## src/rtl/parallel_operand_loader.sv

```systemverilog
// Serial-to-parallel operand loader: assembles 24 stream bytes into six 4-lane
// operand vectors and presents the complete set with a valid/ready handshake.
module parallel_operand_loader #(
    parameter int DATA_W  = 8,
    parameter int LANES   = 4,
    parameter int VECTORS = 6
) (
    input  logic                    clk,
    input  logic                    rst_n,
    input  logic                    clear,
    input  logic                    s_valid,
    input  logic [DATA_W-1:0]       s_data,
    output logic                    s_ready,
    output logic                    out_valid,
    input  logic                    out_ready,
    output logic [LANES*DATA_W-1:0] a_vec,
    output logic [LANES*DATA_W-1:0] b_vec,
    output logic [LANES*DATA_W-1:0] c_vec,
    output logic [LANES*DATA_W-1:0] d_vec,
    output logic [LANES*DATA_W-1:0] e_vec,
    output logic [LANES*DATA_W-1:0] f_vec,
    output logic [4:0]              fill_count
);

    localparam int VEC_W = LANES * DATA_W;
    localparam int TOTAL = LANES * VECTORS;
    localparam int SET_W = TOTAL * DATA_W;

    localparam logic [0:0] ST_FILL    = 1'b0;
    localparam logic [0:0] ST_PRESENT = 1'b1;
    localparam logic [4:0] LAST_IDX   = 5'(TOTAL - 1);

    logic [0:0]       state_q, state_d;
    logic [4:0]       count_q, count_d;
    logic [SET_W-1:0] vec_q,   vec_d;

    // Byte n of a set lives at bits [n*DATA_W +: DATA_W], which places it in
    // vector n/LANES, lane n%LANES with lane 1 in the least significant byte.
    always_comb begin
        // NOTE: every next-state signal gets a default first so no path leaves it unassigned (no latches).
        state_d = state_q;
        count_d = count_q;
        vec_d   = vec_q;
        if (clear) begin
            state_d = ST_FILL;
            count_d = '0;
        end else begin
            case (state_q)
                ST_FILL: begin
                    if (s_valid) begin
                        vec_d[int'(count_q) * DATA_W +: DATA_W] = s_data;
                        count_d = count_q + 5'd1;
                        if (count_q == LAST_IDX) state_d = ST_PRESENT;
                    end
                end
                ST_PRESENT: begin
                    if (out_ready) begin
                        state_d = ST_FILL;
                        count_d = '0;
                    end
                end
                default: begin
                    state_d = ST_FILL;
                    count_d = '0;
                end
            endcase
        end
    end

    always_ff @(posedge clk) begin
        // NOTE: state uses non-blocking assignments; the vector storage is reset too because outputs must read zero after reset.
        if (!rst_n) begin
            state_q <= ST_FILL;
            count_q <= '0;
            vec_q   <= '0;
        end else begin
            state_q <= state_d;
            count_q <= count_d;
            vec_q   <= vec_d;
        end
    end

    assign s_ready    = (state_q == ST_FILL);
    assign out_valid  = (state_q == ST_PRESENT);
    assign fill_count = count_q;

    assign a_vec = vec_q[0*VEC_W +: VEC_W];
    assign b_vec = vec_q[1*VEC_W +: VEC_W];
    assign c_vec = vec_q[2*VEC_W +: VEC_W];
    assign d_vec = vec_q[3*VEC_W +: VEC_W];
    assign e_vec = vec_q[4*VEC_W +: VEC_W];
    assign f_vec = vec_q[5*VEC_W +: VEC_W];

endmodule

```

## config.mk

```make
export PLATFORM = ihp-sg13g2
export DESIGN_NAME = parallel_operand_loader
export DESIGN_NICKNAME = d
export VERILOG_FILES = /design/src/rtl/parallel_operand_loader.sv
export SDC_FILE = /design/constraint.sdc
export NUM_CORES = 1
export LEC_CHECK = 0
export ABC_AREA = 1
export BUFFER_PORTS_ARGS = -buffer_cell sg13g2_buf_4
export CORE_MARGIN = 17
export CORE_UTILIZATION = 50
export DETAILED_ROUTE_END_ITERATION = 10
export GPL_TIMING_DRIVEN = 0
export PLACE_DENSITY = 0.85
export SYNTH_ARGS = -nofsm -noshare
export SYNTH_HDL_FRONTEND = slang
export SYNTH_SLANG_ARGS = --single-unit
```

## constraint.sdc

```tcl
create_clock -name clk -period 1.1 [get_ports clk]
set_input_delay 0.22 -clock clk [delete_from_list [all_inputs] [get_ports clk]]
set_output_delay 0.22 -clock clk [all_outputs]
set_load 0.05 [all_outputs]
```

# Word-level counts from Yosys, hierarchy flattened

Cells that the tools add are included.

Flip-flop bits (word level): 198
Bits in latches: 0
RAM bits: 0
ROM bits: 0
Bits of input ports: 13
Output and inout port bits: 199
Memories kept: 0

$add $sub $neg: 2
$mul: 0
Div/mod/pow operators: 0
Magnitude comparators: 0
Equal/unequal tests: 3
Shift operators: 2
Muxes and demuxes: 8
Bitwise gates (word level): 3
Reduce and logical (&&, ||, !) cells: 3

Operators with widths:

| operator                                                                  | count |
|---|---|
| 192-bit bitwise mux                                                       | 1 |
| 8-bit by 33-bit variable shift with 192-bit output (first input constant) | 1 |
| 8-bit by 33-bit indexed part select with 192-bit output                   | 1 |
| 8-bit negation with 33-bit output                                         | 1 |
| 5-bit two-way mux                                                         | 2 |
| 5-bit case mux with 2 select lines                                        | 1 |
| 5-bit by 1-bit adder with 5-bit output (second input constant)            | 1 |
| 5-bit equality test (second input constant)                               | 1 |
| 2-bit inequality test (second input constant)                             | 2 |
| 1-bit two-way mux                                                         | 3 |
| 1-bit inverter                                                            | 3 |
| 3-bit AND reduction                                                       | 1 |
| 1-bit case mux with 2 select lines                                        | 1 |
| 2-bit AND reduction                                                       | 1 |
| 2-bit OR reduction                                                        | 1 |

# Longest topological paths before layout

Gate-level depths: netlist of run 1.

Depth in word-level cells: 4
Depth in mapped cells: 12
Mapped depth without buffers: 10

# Worst setup path before layout of run 1

OpenSTA, ideal clock, no wires.

Path kind: register to register
Start: register state_q, in the netlist out_valid
End: register vec_q[177]
Arrival: 1.250 ns
Required time: 0.981 ns
Setup slack: -0.269 ns
Stages on the path, launching flop included: 10
Buffers on the path: 3
Clock period less this slack: 1.369 ns
Cells stage by stage: dfrbpq_1 > inv_4 > nand2_2 > nor2_2 > buf_4 > buf_1 > nand3_1 > buf_8 > nand2b_2 > nor2b_2

Cells in the longest elaborated chain, start to end: 2

Ends and longest elaborated chain:

| item                                 | RTL line | source |
|---|---|---|
| start, declared                      | 33       | `logic [0:0] state_q, state_d;` |
| start signal, assigned               | 77       | `state_q <= state_d;` |
| 1-bit inverter (no source line)      | -        |  |
| via s_ready                          | 13       | `output logic s_ready,` |
| 3-bit AND reduction (no source line) | -        |  |
| end signal, assigned                 | 79       | `vec_q <= vec_d;` |
| end, declared                        | 35       | `logic [SET_W-1:0] vec_q, vec_d;` |

The timed path passes the listed nets, and every way through them passes these cells.
A chain may end at the register's enable or synchronous reset.

# Final worst setup path of run 1

Start: register count_q[0], in the netlist fill_count[0]
End: register vec_q[7]

Cells in the longest elaborated chain, start to end: 3

Ends and longest elaborated chain:

| item                                                                                                                          | RTL line | source |
|---|---|---|
| start, declared                                                                                                               | 34       | `logic [4:0] count_q, count_d;` |
| start signal, assigned                                                                                                        | 78       | `count_q <= count_d;` |
| 8-bit negation with 33-bit output (*)                                                                                         | 51       | `vec_d[int'(count_q) * DATA_W +: DATA_W] = s_data;` |
| 8-bit by 33-bit indexed part select with 192-bit output or 8-bit by 33-bit variable shift with 192-bit output (tied branches) | 51       |  |
| 192-bit bitwise mux (*)                                                                                                       | 51       |  |

Mark *: on every way between the ends. The rest lies on a longest branch, timed or not.

==> results of run 1 <==
==> layout make-up <==
cell class | instances | area [sq um]
Buffer | 70 | 1120
Clock buffer | 50 | 1510
Clock inverter | 6 | 32.7
Fill cell | 967 | 5440
Inverter | 90 | 833
Multi-Input combinational cell | 779 | 8200
Sequential cell | 198 | 9710
Tie cell | 198 | 1440
Timing Repair Buffer | 422 | 6570
==> per-stage QoR <==
step                      area (sq um)  util (%)  hold slack (ps)  power, mW
after global routing             29400      84.4             92.6       17.7
after global placement           22700      65.1              278       10.4
final                            29400      84.4              102       17.5
after detailed placement         23100      66.2              282       10.4
after CTS                        27400      78.7             71.6       17.0
after floorplan                  19800         -              346       10.2
==> critical path: stages (launching register included) <==
cell,delay [ps]
dfrbpq_2,190
buf_8,90
nor2_2,140
nand4_1,250
buf_4,160
buf_16,80
nand2b_1,110
buf_8,110
buf_16,70
buf_16,70
o21ai_1,140
a21oi_1,90
==> cell usage after synthesis (4+ instances only) <==
cell,n
buf_4,12
buf_1,35
inv_1,79
nor3_1,27
nand2b_2,16
inv_4,6
nand2b_1,31
inv_2,5
nor2b_1,61
nand3_1,25
nor2_2,23
o21ai_1,51
nor2b_2,4
buf_2,27
a21oi_1,107
nand2_2,18
nor2_1,112
dfrbpq_1,198
a21oi_2,18
nand2_1,277
buf_8,7
==> final timing paths <==
check                              startpoint          to  slack, ps  depth (start not counted)
worst max-delay path            fill_count[0]    vec_q[7]       -550                         11
worst min-delay path                out_ready   out_valid        100                          4
worst max register to register  fill_count[0]    vec_q[7]       -550                         11
worst min register to register     vec_q[121]  vec_q[121]        310                          2
==> state kept, by name, indices dropped and copies added, names as in the netlist <==
name,cells
out_valid,1
fill_count,5
vec_q,192
==> routing by layer <==
metal | wire [um] | track usage (%) | up-vias
Metal1 | - | - | 4893
Metal3 | 24700 | 20.9 | 867
Metal2 | 32200 | 37.8 | 5380
Metal5 | 102 | 0 | -
Metal4 | 7890 | 1.53 | 12
==> kinds of logic after synthesis <==
| family | Yosys count | share of synthesized area (%) |
|---|---|---|
| AO/OA/AOI/OAI | 178 | 9.68 |
| XOR/XNOR | 1 | 0.0816 |
| buffers and inverters | 172 | 7.96 |
| flip-flops | 198 | 54.5 |
| other | 1 | 0.0408 |
| AND/OR/NAND/NOR | 600 | 27.7 |
==> repair_timing <==
item                       CTS  global route
setup endpoints to repair  195           201
gates resized for setup    327           267
hold buffers                 0             0
setup buffers              143            63
pin swaps                   88           105
==> cell usage in the layout, fill, tap and decap left out, types with 3 or more instances in the layout <==
master    count
nor2b_2      20
inv_16        5
dfrbpq_2      6
nand4_1       3
a21oi_2      93
nor2_2       92
inv_2         7
buf_4       212
nor3_2       27
buf_8       124
nand2_2     192
buf_16       43
nand2b_2     16
buf_2        35
nand2_1     103
nand2b_1     31
a21oi_1      32
nand3_1      25
nor2_1       43
buf_1       128
o21ai_1      51
nor2b_1      45
inv_1        66
tiehi       198
inv_4         6
dfrbpq_1    192
inv_8        12
==> power by group <==
group	switching [mW]	internal (mW)	total, mW
clock	2.48	4.35	6.83
combinational	0.574	0.276	0.851
sequential	0.0108	9.77	9.78
==> metrics, run 1 <==
status complete, but fails checks; failing checks max-fanout violations, negative setup slack; CTS clk-pin slew, worst paths 40 ps; RSZ-0062 raised after global routing true; maximum clock frequency 0.608 GHz; top-area cell type share of the netlist area 54.5%; setup TNS -72440 ps; Die ar. roughly 50000 sq um; vias per cell 6.15; max-fanout violation count 1; Die Ht 223 um; Worst Setup End Kind flip-flop; non-filler cells, final 1813; share of cells above drive strength 1 49.1%; vias in the first global route roughly 10k; top cells by area, synth dfrbpq_1 55%, nand2_1 11%, a21oi_1 5.5%, nor2_1 4.6%, nor2b_1 3.1%; I/O Pins about 210; Hold WC Path Type in -> reg; yosys warns 1; DRT antenna net count 0; Max clock buf depth 3; insertion delay to the later sink of the worst-skew pair 390 ps; worst setup margin -545 ps; first-pass GRT wire length 79.9 mm; final RePlAce weighted congestion 0.517; CTS tree done; tap cells 0; drt drc 0; cell taking the most area after synthesis dfrbpq_1; Setup violations, final ~200; Startpoint Class flip-flop; Final min period 1650 ps; CTS Buf Count 49; max-slew violation count 0; drt first pass iters 7; Initial Util approximately half; DP Cell Count 1602; synthesized area 17800 sq um; wire per inst 35.8 um; Row Count 49; worst endpoint required time ~1400 ps; dpl hpwl 35.8 mm; Seq cells post-synth 198; Critical Path Fanout Max 8; Slew HR 85.5%; largest net degree at the start of global routing 17; static leakage 709 nW; synth unique cells 30; grt ovf 0; ANT cells 0; Core Region 34900 sq um; Routed WL between 60 and 70 mm; Clock Skew between 15 and 20 ps; H-tree depth 5; VDD IR max 21100 uV; # port buffers ~200; Initial DRC Count around 1.1k; clock tree sinks about 200; Final Hold Viols 0; Final Cycle Share 150%; Slew @ Worst Pin 363 ps; dpl ws -839 ps; Post-Syn Instances between 1k and 1.5k; power per cell area 594 nW/um^2; DR vias between 10k and 15k; Post-Syn Area per Cell around 15 sq um; GRT Resource Usage Total between 10% and 20%; Synth Flop Type dfrbpq_1; register area share after synthesis 54.5%; P&R area growth vs syn 65.4%; Max-Cap Viols 0; CP arrival 1900 ps; Die X-Extent approximately 220 um; initial antenna violation count 0; final net count roughly 1.8k; Clock Tree Root buf_8; kind of critical path reg -> reg
Power figures use the tool's default switching activity.
==> run 2: changes to the inputs <==
Settings changed: ABC_AREA 1 to not set, CELL_PAD_IN_SITES_DETAIL_PLACEMENT set to 1, CELL_PAD_IN_SITES_GLOBAL_PLACEMENT set to 1, CORE_UTILIZATION 50 to 40.
==> metrics, run 2 <==
Largest delay share family, worst path buffers and inverters; vias per cell 6.21 (+0.91%); yosys warns 1 (unchanged); DRT antenna net count 0 (unchanged); largest register by flop count vec_q; Initial Util 41.2% (-9.8 points); top cells by area, synth dfrbpq_1 59%, o21ai_1 6.9%, nand3_1 6.4%, mux2_1 4.9%, nand2_1 3.9%; grt ovf 0 (unchanged); Critical Path Fanout Max 8 (unchanged); insertion delay to the later sink of the worst-skew pair 380 ps (about the same); vias in the first global route 9588 (-4.9%); Post-Syn Area per Cell 18.7 sq um (+21%); worst endpoint required time 1320 ps (-30 ps); power per cell area 657 nW/um^2 (+11%); DP Cell Count 1340 (-16%); share of cells above drive strength 1 32.5% (-17 points); CTS Hold Bufs 0 (unchanged); top-count cell post-synth dfrbpq_1; Post-Syn Instances 873 (-24%); drt drc 0 (unchanged); P&R area growth vs syn 61.8%; Die X-Extent 236 um (+6.1%); Max clock buf depth 3 (unchanged); max-fanout violation count 1 (unchanged); worst setup margin -531 ps (+14.1 ps); Die Ht 236 um (+6.1%); Bufs and invs on worst path 6 (unchanged); Startpoint Class flip-flop; Clock power frac 39.1% (about the same); overall power 17.4 mW (-0.58%); CTS tree done; synth unique cells 34 (+13%); Seq cells post-synth 198 (unchanged); register area share after synthesis 59.3% (+4.8 points); CTS clk-pin slew, worst paths 30 ps (about the same); Pint 14.4 mW (about the same); placed cell areas 21600 sq um (-6.4%); Clock Tree Root buf_8; Crit path top cell by count buf_4; tap cells 0 (unchanged); largest net degree at the start of global routing 17 (unchanged); Initial DRC Count 694 (-36%); synthesized area 16300 sq um (-8.1%); Die ar. 55800 sq um (+13%); status complete, but fails checks; Slew HR 86.5% (+0.93 points); kind of critical path reg -> reg; Row Count 52 (+6.1%); wire per inst 40.7 um (+14%); # port buffers 202 (unchanged); fin util 66.7% (-18 points); dpl hpwl 36.7 mm (+2.5%); Final Cycle Share 148% (-1.3 points); sequential share of power 56.3% (+0.3 points); sw frac 17.1% (-0.44 points); Synth Flop Type dfrbpq_1; Commonest cells post-synth 198 x dfrbpq_1, 125 x o21ai_1, 115 x nand3_1; ANT cells 0 (unchanged); static leakage 907 nW (+28%); Core Region 39600 sq um (+14%); max-slew violation count 0 (unchanged); slowest stage delay, CP 200 ps (-50 ps); cell taking the most area after synthesis dfrbpq_1; CP Cell Sequence buf_4 -> buf_4 -> nor2b_2 -> buf_2 -> buf_2 -> nand4_1 -> buf_4 -> or2_1 -> buf_8 -> o21ai_1; Slew @ Worst Pin 339 ps (-23.2 ps); non-filler cells, final 1540 (-15%); H-tree depth 5 (unchanged); CTS Buf Count 49 (unchanged); switching power 2.97 mW (-3.1%); Final Hold Viols 0 (unchanged); maximum clock frequency 0.613 GHz (+0.86%); Max-Cap Viols 0 (unchanged); top-area cell type share of the netlist area 59.3% (+4.8 points); initial antenna violation count 0 (unchanged); first-pass GRT wire length 83.3 mm (+4.2%); DR vias 9559 (-14%); final net count 1548 (-15%); clock tree sinks 198 (unchanged); VDD IR max 32000 uV (+52%); Hold WC Path Type in -> reg; Final min period 1630 ps (-14.1 ps); Largest register FFs 192 (unchanged); drt first pass iters 5 (-2); Setup violations, final 193 (-1.5%); Clock Skew 8.79 ps (-6.69 ps); GRT Resource Usage Total 13.5% (-1.0 points); RSZ-0062 raised after global routing true; failing checks max-fanout violations, negative setup slack; commonest non-fill, non-tap cell in the layout buf_4; CP arrival 1850 ps (-50 ps); final RePlAce weighted congestion 0.537 (+3.8%); final instance area 26400 sq um (-10%); I/O Pins 212 (unchanged); Comb power frac 4.5% (-0.4 points); Routed WL 62.6 mm (-3.5%); Worst Setup End Kind flip-flop; slowest CP cell dfrbpq_2; most frequent cells in the layout 211 x buf_4, 198 x tiehi, 192 x dfrbpq_1
[run 2: worst paths after layout]
| path | startpoint | endpoint | slack (ps) | depth (start not counted) |
|---|---|---|---|---|
| setup / recovery | fill_count[0] | vec_q[21] | -530 | 10 |
| hold / removal | s_data[0] | vec_q[184] | 80 | 3 |
| setup reg to reg | fill_count[0] | vec_q[21] | -530 | 10 |
| hold reg to reg | vec_q[185] | vec_q[185] | 290 | 2 |
[run 2: worst min-delay path, stage by stage]
cell     delay [ps]
buf_1            90
nand2_1          60
o21ai_1          50
[run 2: metrics by stage]
step | TNS, ps | setup slack [ps] | hold WS [ps]
6_report | -49070 | -531 | 75.7
2_1_floorplan | -7390 | -143 | 380
3_3_place_gp | -42070 | -321 | 279
5_1_grt | -62990 | -557 | 49.2
3_5_place_dp | -95990 | -785 | 283
4_1_cts | -32210 | -254 | 57.3
[run 2: kinds of logic (layout without fill, tap and decap cells)]
kind of cell | after synthesis | count (layout) | share of synthesized area, %
muxes | 44 | 44 | 4.88
DFF | 198 | 198 | 59.3
buffers and inverters | 107 | 577 | 6.35
and+or+nand+nor | 366 | 366 | 20.4
AOI/OAI and AO/OA | 157 | 157 | 8.94
other | 1 | 198 | 0.0444
[run 2: final cells by class]
cell class	instances	area, sq um
Fill cell	2395	13200
Sequential cell	198	9710
Timing Repair Buffer	419	6340
Multi-Input combinational cell	567	5890
Clock buffer	50	1510
Buffer	96	1480
Tie cell	198	1440
Inverter	6	36.3
Clock inverter	6	32.7
[run 2: power by group through the flow]
stage	Sequential, mW	Clock, mW	Combinational, mW
6_report	9.78	6.79	0.788
5_1_grt	9.77	7.08	0.834
4_1_cts	9.78	6.66	0.662
3_5_place_dp	9.87	0	0.511
3_3_place_gp	9.87	0	0.461
2_1_floorplan	9.90	0	0.270
[run 2: per-layer routing]
| layer | share of wire [%] | GRT usage [%] | up-vias | routed length [um] |
|---|---|---|---|---|
| Metal1 | - | - | 4304 | - |
| Metal4 | 7.4 | 1.46 | 6 | 4620 |
| Metal2 | 53 | 35.5 | 4788 | 33000 |
| Metal3 | 40 | 19.1 | 461 | 25000 |
| Metal5 | 0.097 | 0 | - | 61 |
[run 2: what timing repair did]
| item | 4_1_cts | 5_1_grt |
|---|---|---|
| endpoints found under the hold margin | 0 | 0 |
| resized for setup | 213 | 92 |
| setup buffers | 114 | 54 |
| pin swaps | 70 | 81 |
| endpoints found under the setup margin | 196 | 202 |
==> run 3: changes to the inputs <==
Settings changed: BUFFER_PORTS_ARGS -buffer_cell sg13g2_buf_4 to -buffer_cell sg13g2_buf_2.
==> metrics, run 3 (synthesized netlist as in run 2, its figures left out) <==
status complete, but fails checks; failing checks max-fanout violations, negative setup slack; max-fanout violation count 1 (unchanged); Clock Skew 10.2 ps (+1.38 ps); Die ar. 55800 sq um (unchanged); Setup violations, final 200 (+3.6%); Top Layer Used Metal5; worst setup margin -380 ps (+151 ps); Crit path top cell by count buf_16; Crit. Startpoint fill_count[1]; Initial DRC Count 747 (+7.6%); power per cell area 692 nW/um^2 (+5.5%); CP arrival 1740 ps (-110 ps); Initial Util 41.2% (unchanged); clock tree sinks 198 (unchanged); Max clock buf depth 3 (unchanged); Startpoint Class flip-flop; Worst R2R Start fill_count[1]; ANT cells 0 (unchanged); CTS Buf Count 49 (unchanged); P&R area growth vs syn 52.3%; Clock Tree Root buf_8; dpl hpwl 36.5 mm (-0.49%); RSZ-0062 raised after global routing true; critical path endpoint vec_q[97]; Max-Cap Viols 0 (unchanged); setup TNS -51060 ps (-1980 ps); final hold slack 91.7 ps (+16.1 ps); Slew @ Worst Pin 352 ps (+12.5 ps); DP Cell Count 1340 (unchanged); Largest register FFs 192 (unchanged); Slew HR 86.0% (-0.50 points); drt drc 0 (unchanged); H-tree depth 5 (unchanged); Core Region 39600 sq um (unchanged); share of cells above drive strength 1 31.1% (-1.4 points); drt first pass iters 4 (-1); DR vias 9066 (-5.2%); final instance area 24900 sq um (-5.8%); tap cells 0 (unchanged); Row Count 52 (unchanged); fin util 62.8% (-3.9 points); maximum clock frequency 0.676 GHz (+10%); Routed WL 56.9 mm (-9.2%); CTS tree done; largest register by flop count vec_q; routed wl Metal4 3.37 mm (-27%); placed cell areas 20500 sq um (-5.1%); Final Cycle Share 135% (-14 points); reg2reg end vec_q[97]; static leakage 961 nW (+5.9%); vias per cell 5.94 (-4.2%); final RePlAce weighted congestion 0.535 (-0.37%); CTS clk-pin slew, worst paths 30 ps (about the same); most frequent cells in the layout 246 x buf_2, 198 x tiehi, 192 x dfrbpq_1; CP Cell Sequence buf_16 -> buf_16 -> buf_1 -> or2_1 -> or4_1 -> buf_4 -> buf_8 -> mux2_1 -> and2_1; final net count 1533 (-0.97%); grt ovf 0 (unchanged); I/O Pins 212 (unchanged); Critical Path Fanout Max 8 (unchanged); Hold WC Path Type in -> reg; non-filler cells, final 1525 (-0.97%); GRT Resource Usage Total 12.5% (-1.1 points); Die Ht 236 um (unchanged); initial antenna violation count 0 (unchanged); Final min period 1480 ps (-151 ps); Metal2 Wirelength 30.5 mm (-7.6%); FF-to-FF path depth 9 (-1); slowest stage delay, CP 290 ps (+90 ps); flop-to-flop setup slack -380 ps (+150 ps); Die X-Extent 236 um (unchanged); VDD IR max 41900 uV (+31%); worst endpoint required time 1360 ps (+40 ps); commonest non-fill, non-tap cell in the layout buf_2; first-pass GRT wire length 77.1 mm (-7.4%); # port buffers 202 (unchanged); max-slew violation count 0 (unchanged); insertion delay to the later sink of the worst-skew pair 390 ps (about the same); Worst Setup End Kind flip-flop; wire per inst 37.3 um (-8.3%); largest net degree at the start of global routing 17 (unchanged); Final Hold Viols 0 (unchanged); Metal3 routed WL 23.0 mm (-7.9%); kind of critical path reg -> reg; DRT antenna net count 0 (unchanged); vias in the first global route 9218 (-3.9%); slowest CP cell or4_1
==> run 3: timing repair <==
| item | 4_1_cts | 5_1_grt |
|---|---|---|
| pin swaps | 65 | 45 |
| endpoints found under the hold margin | 0 | 0 |
| setup endpoints to repair | 196 | 201 |
| setup buffers | 104 | 33 |
| hold buffers | 0 | 0 |
| gates resized for setup | 217 | 51 |
==> run 3: how the worst min path moves through the flow <==
stage	start	slack, ps	cells after the start	to
2_1_floorplan	out_ready	380	3	out_valid
3_3_place_gp	vec_q[87]	270	2	vec_q[87]
3_5_place_dp	vec_q[158]	280	2	vec_q[158]
4_1_cts	s_data[5]	70	2	vec_q[53]
5_1_grt	s_data[5]	70	2	vec_q[53]
6_report	s_data[5]	90	2	vec_q[53]
==> run 3: metrics by stage <==
| step | total power [mW] | worst slack (ps) |
|---|---|---|
| 6_report | 17.2 | -380 |
| 5_1_grt | 17.6 | -424 |
| 4_1_cts | 17.1 | -249 |
| 3_5_place_dp | 10.4 | -832 |
| 3_3_place_gp | 10.3 | -338 |
| 2_1_floorplan | 10.2 | -143 |
==> run 3: power by group <==
part | internal [mW] | switching [mW]
Combinational | 0.253 | 0.492
Clock | 4.35 | 2.36
Sequential | 9.77 | 0.00857
Total | 14.4 | 2.86
==> run 3: layout make-up <==
cell class              count  area, sq um
flip-flops and latches    198         9710
inverters                   6         34.5
repair buffers            402         4870
clock buffers              50         1510
clock inverters             6         32.7
fillers                  2513        14700
multi-input cells         567         5830
plain buffers              98         1460
tie cells                 198         1440
==> run 3: metal layers <==
| metal | vias to the layer above | GRT usage [%] |
|---|---|---|
| Metal3 | 389 | 18.2 |
| Metal4 | 2 | 0.699 |
| Metal1 | 4255 | - |
| Metal2 | 4420 | 32.6 |
| Metal5 | - | 0 |
==> run 3: worst max-delay path, delay by kind of cell (launching register included) <==
| kind | cells | cell delay (ps) |
|---|---|---|
| and+or+nand+nor | 3 | 560 |
| muxes | 1 | 140 |
| buffers and inverters | 5 | 450 |
| DFF | 1 | 200 |
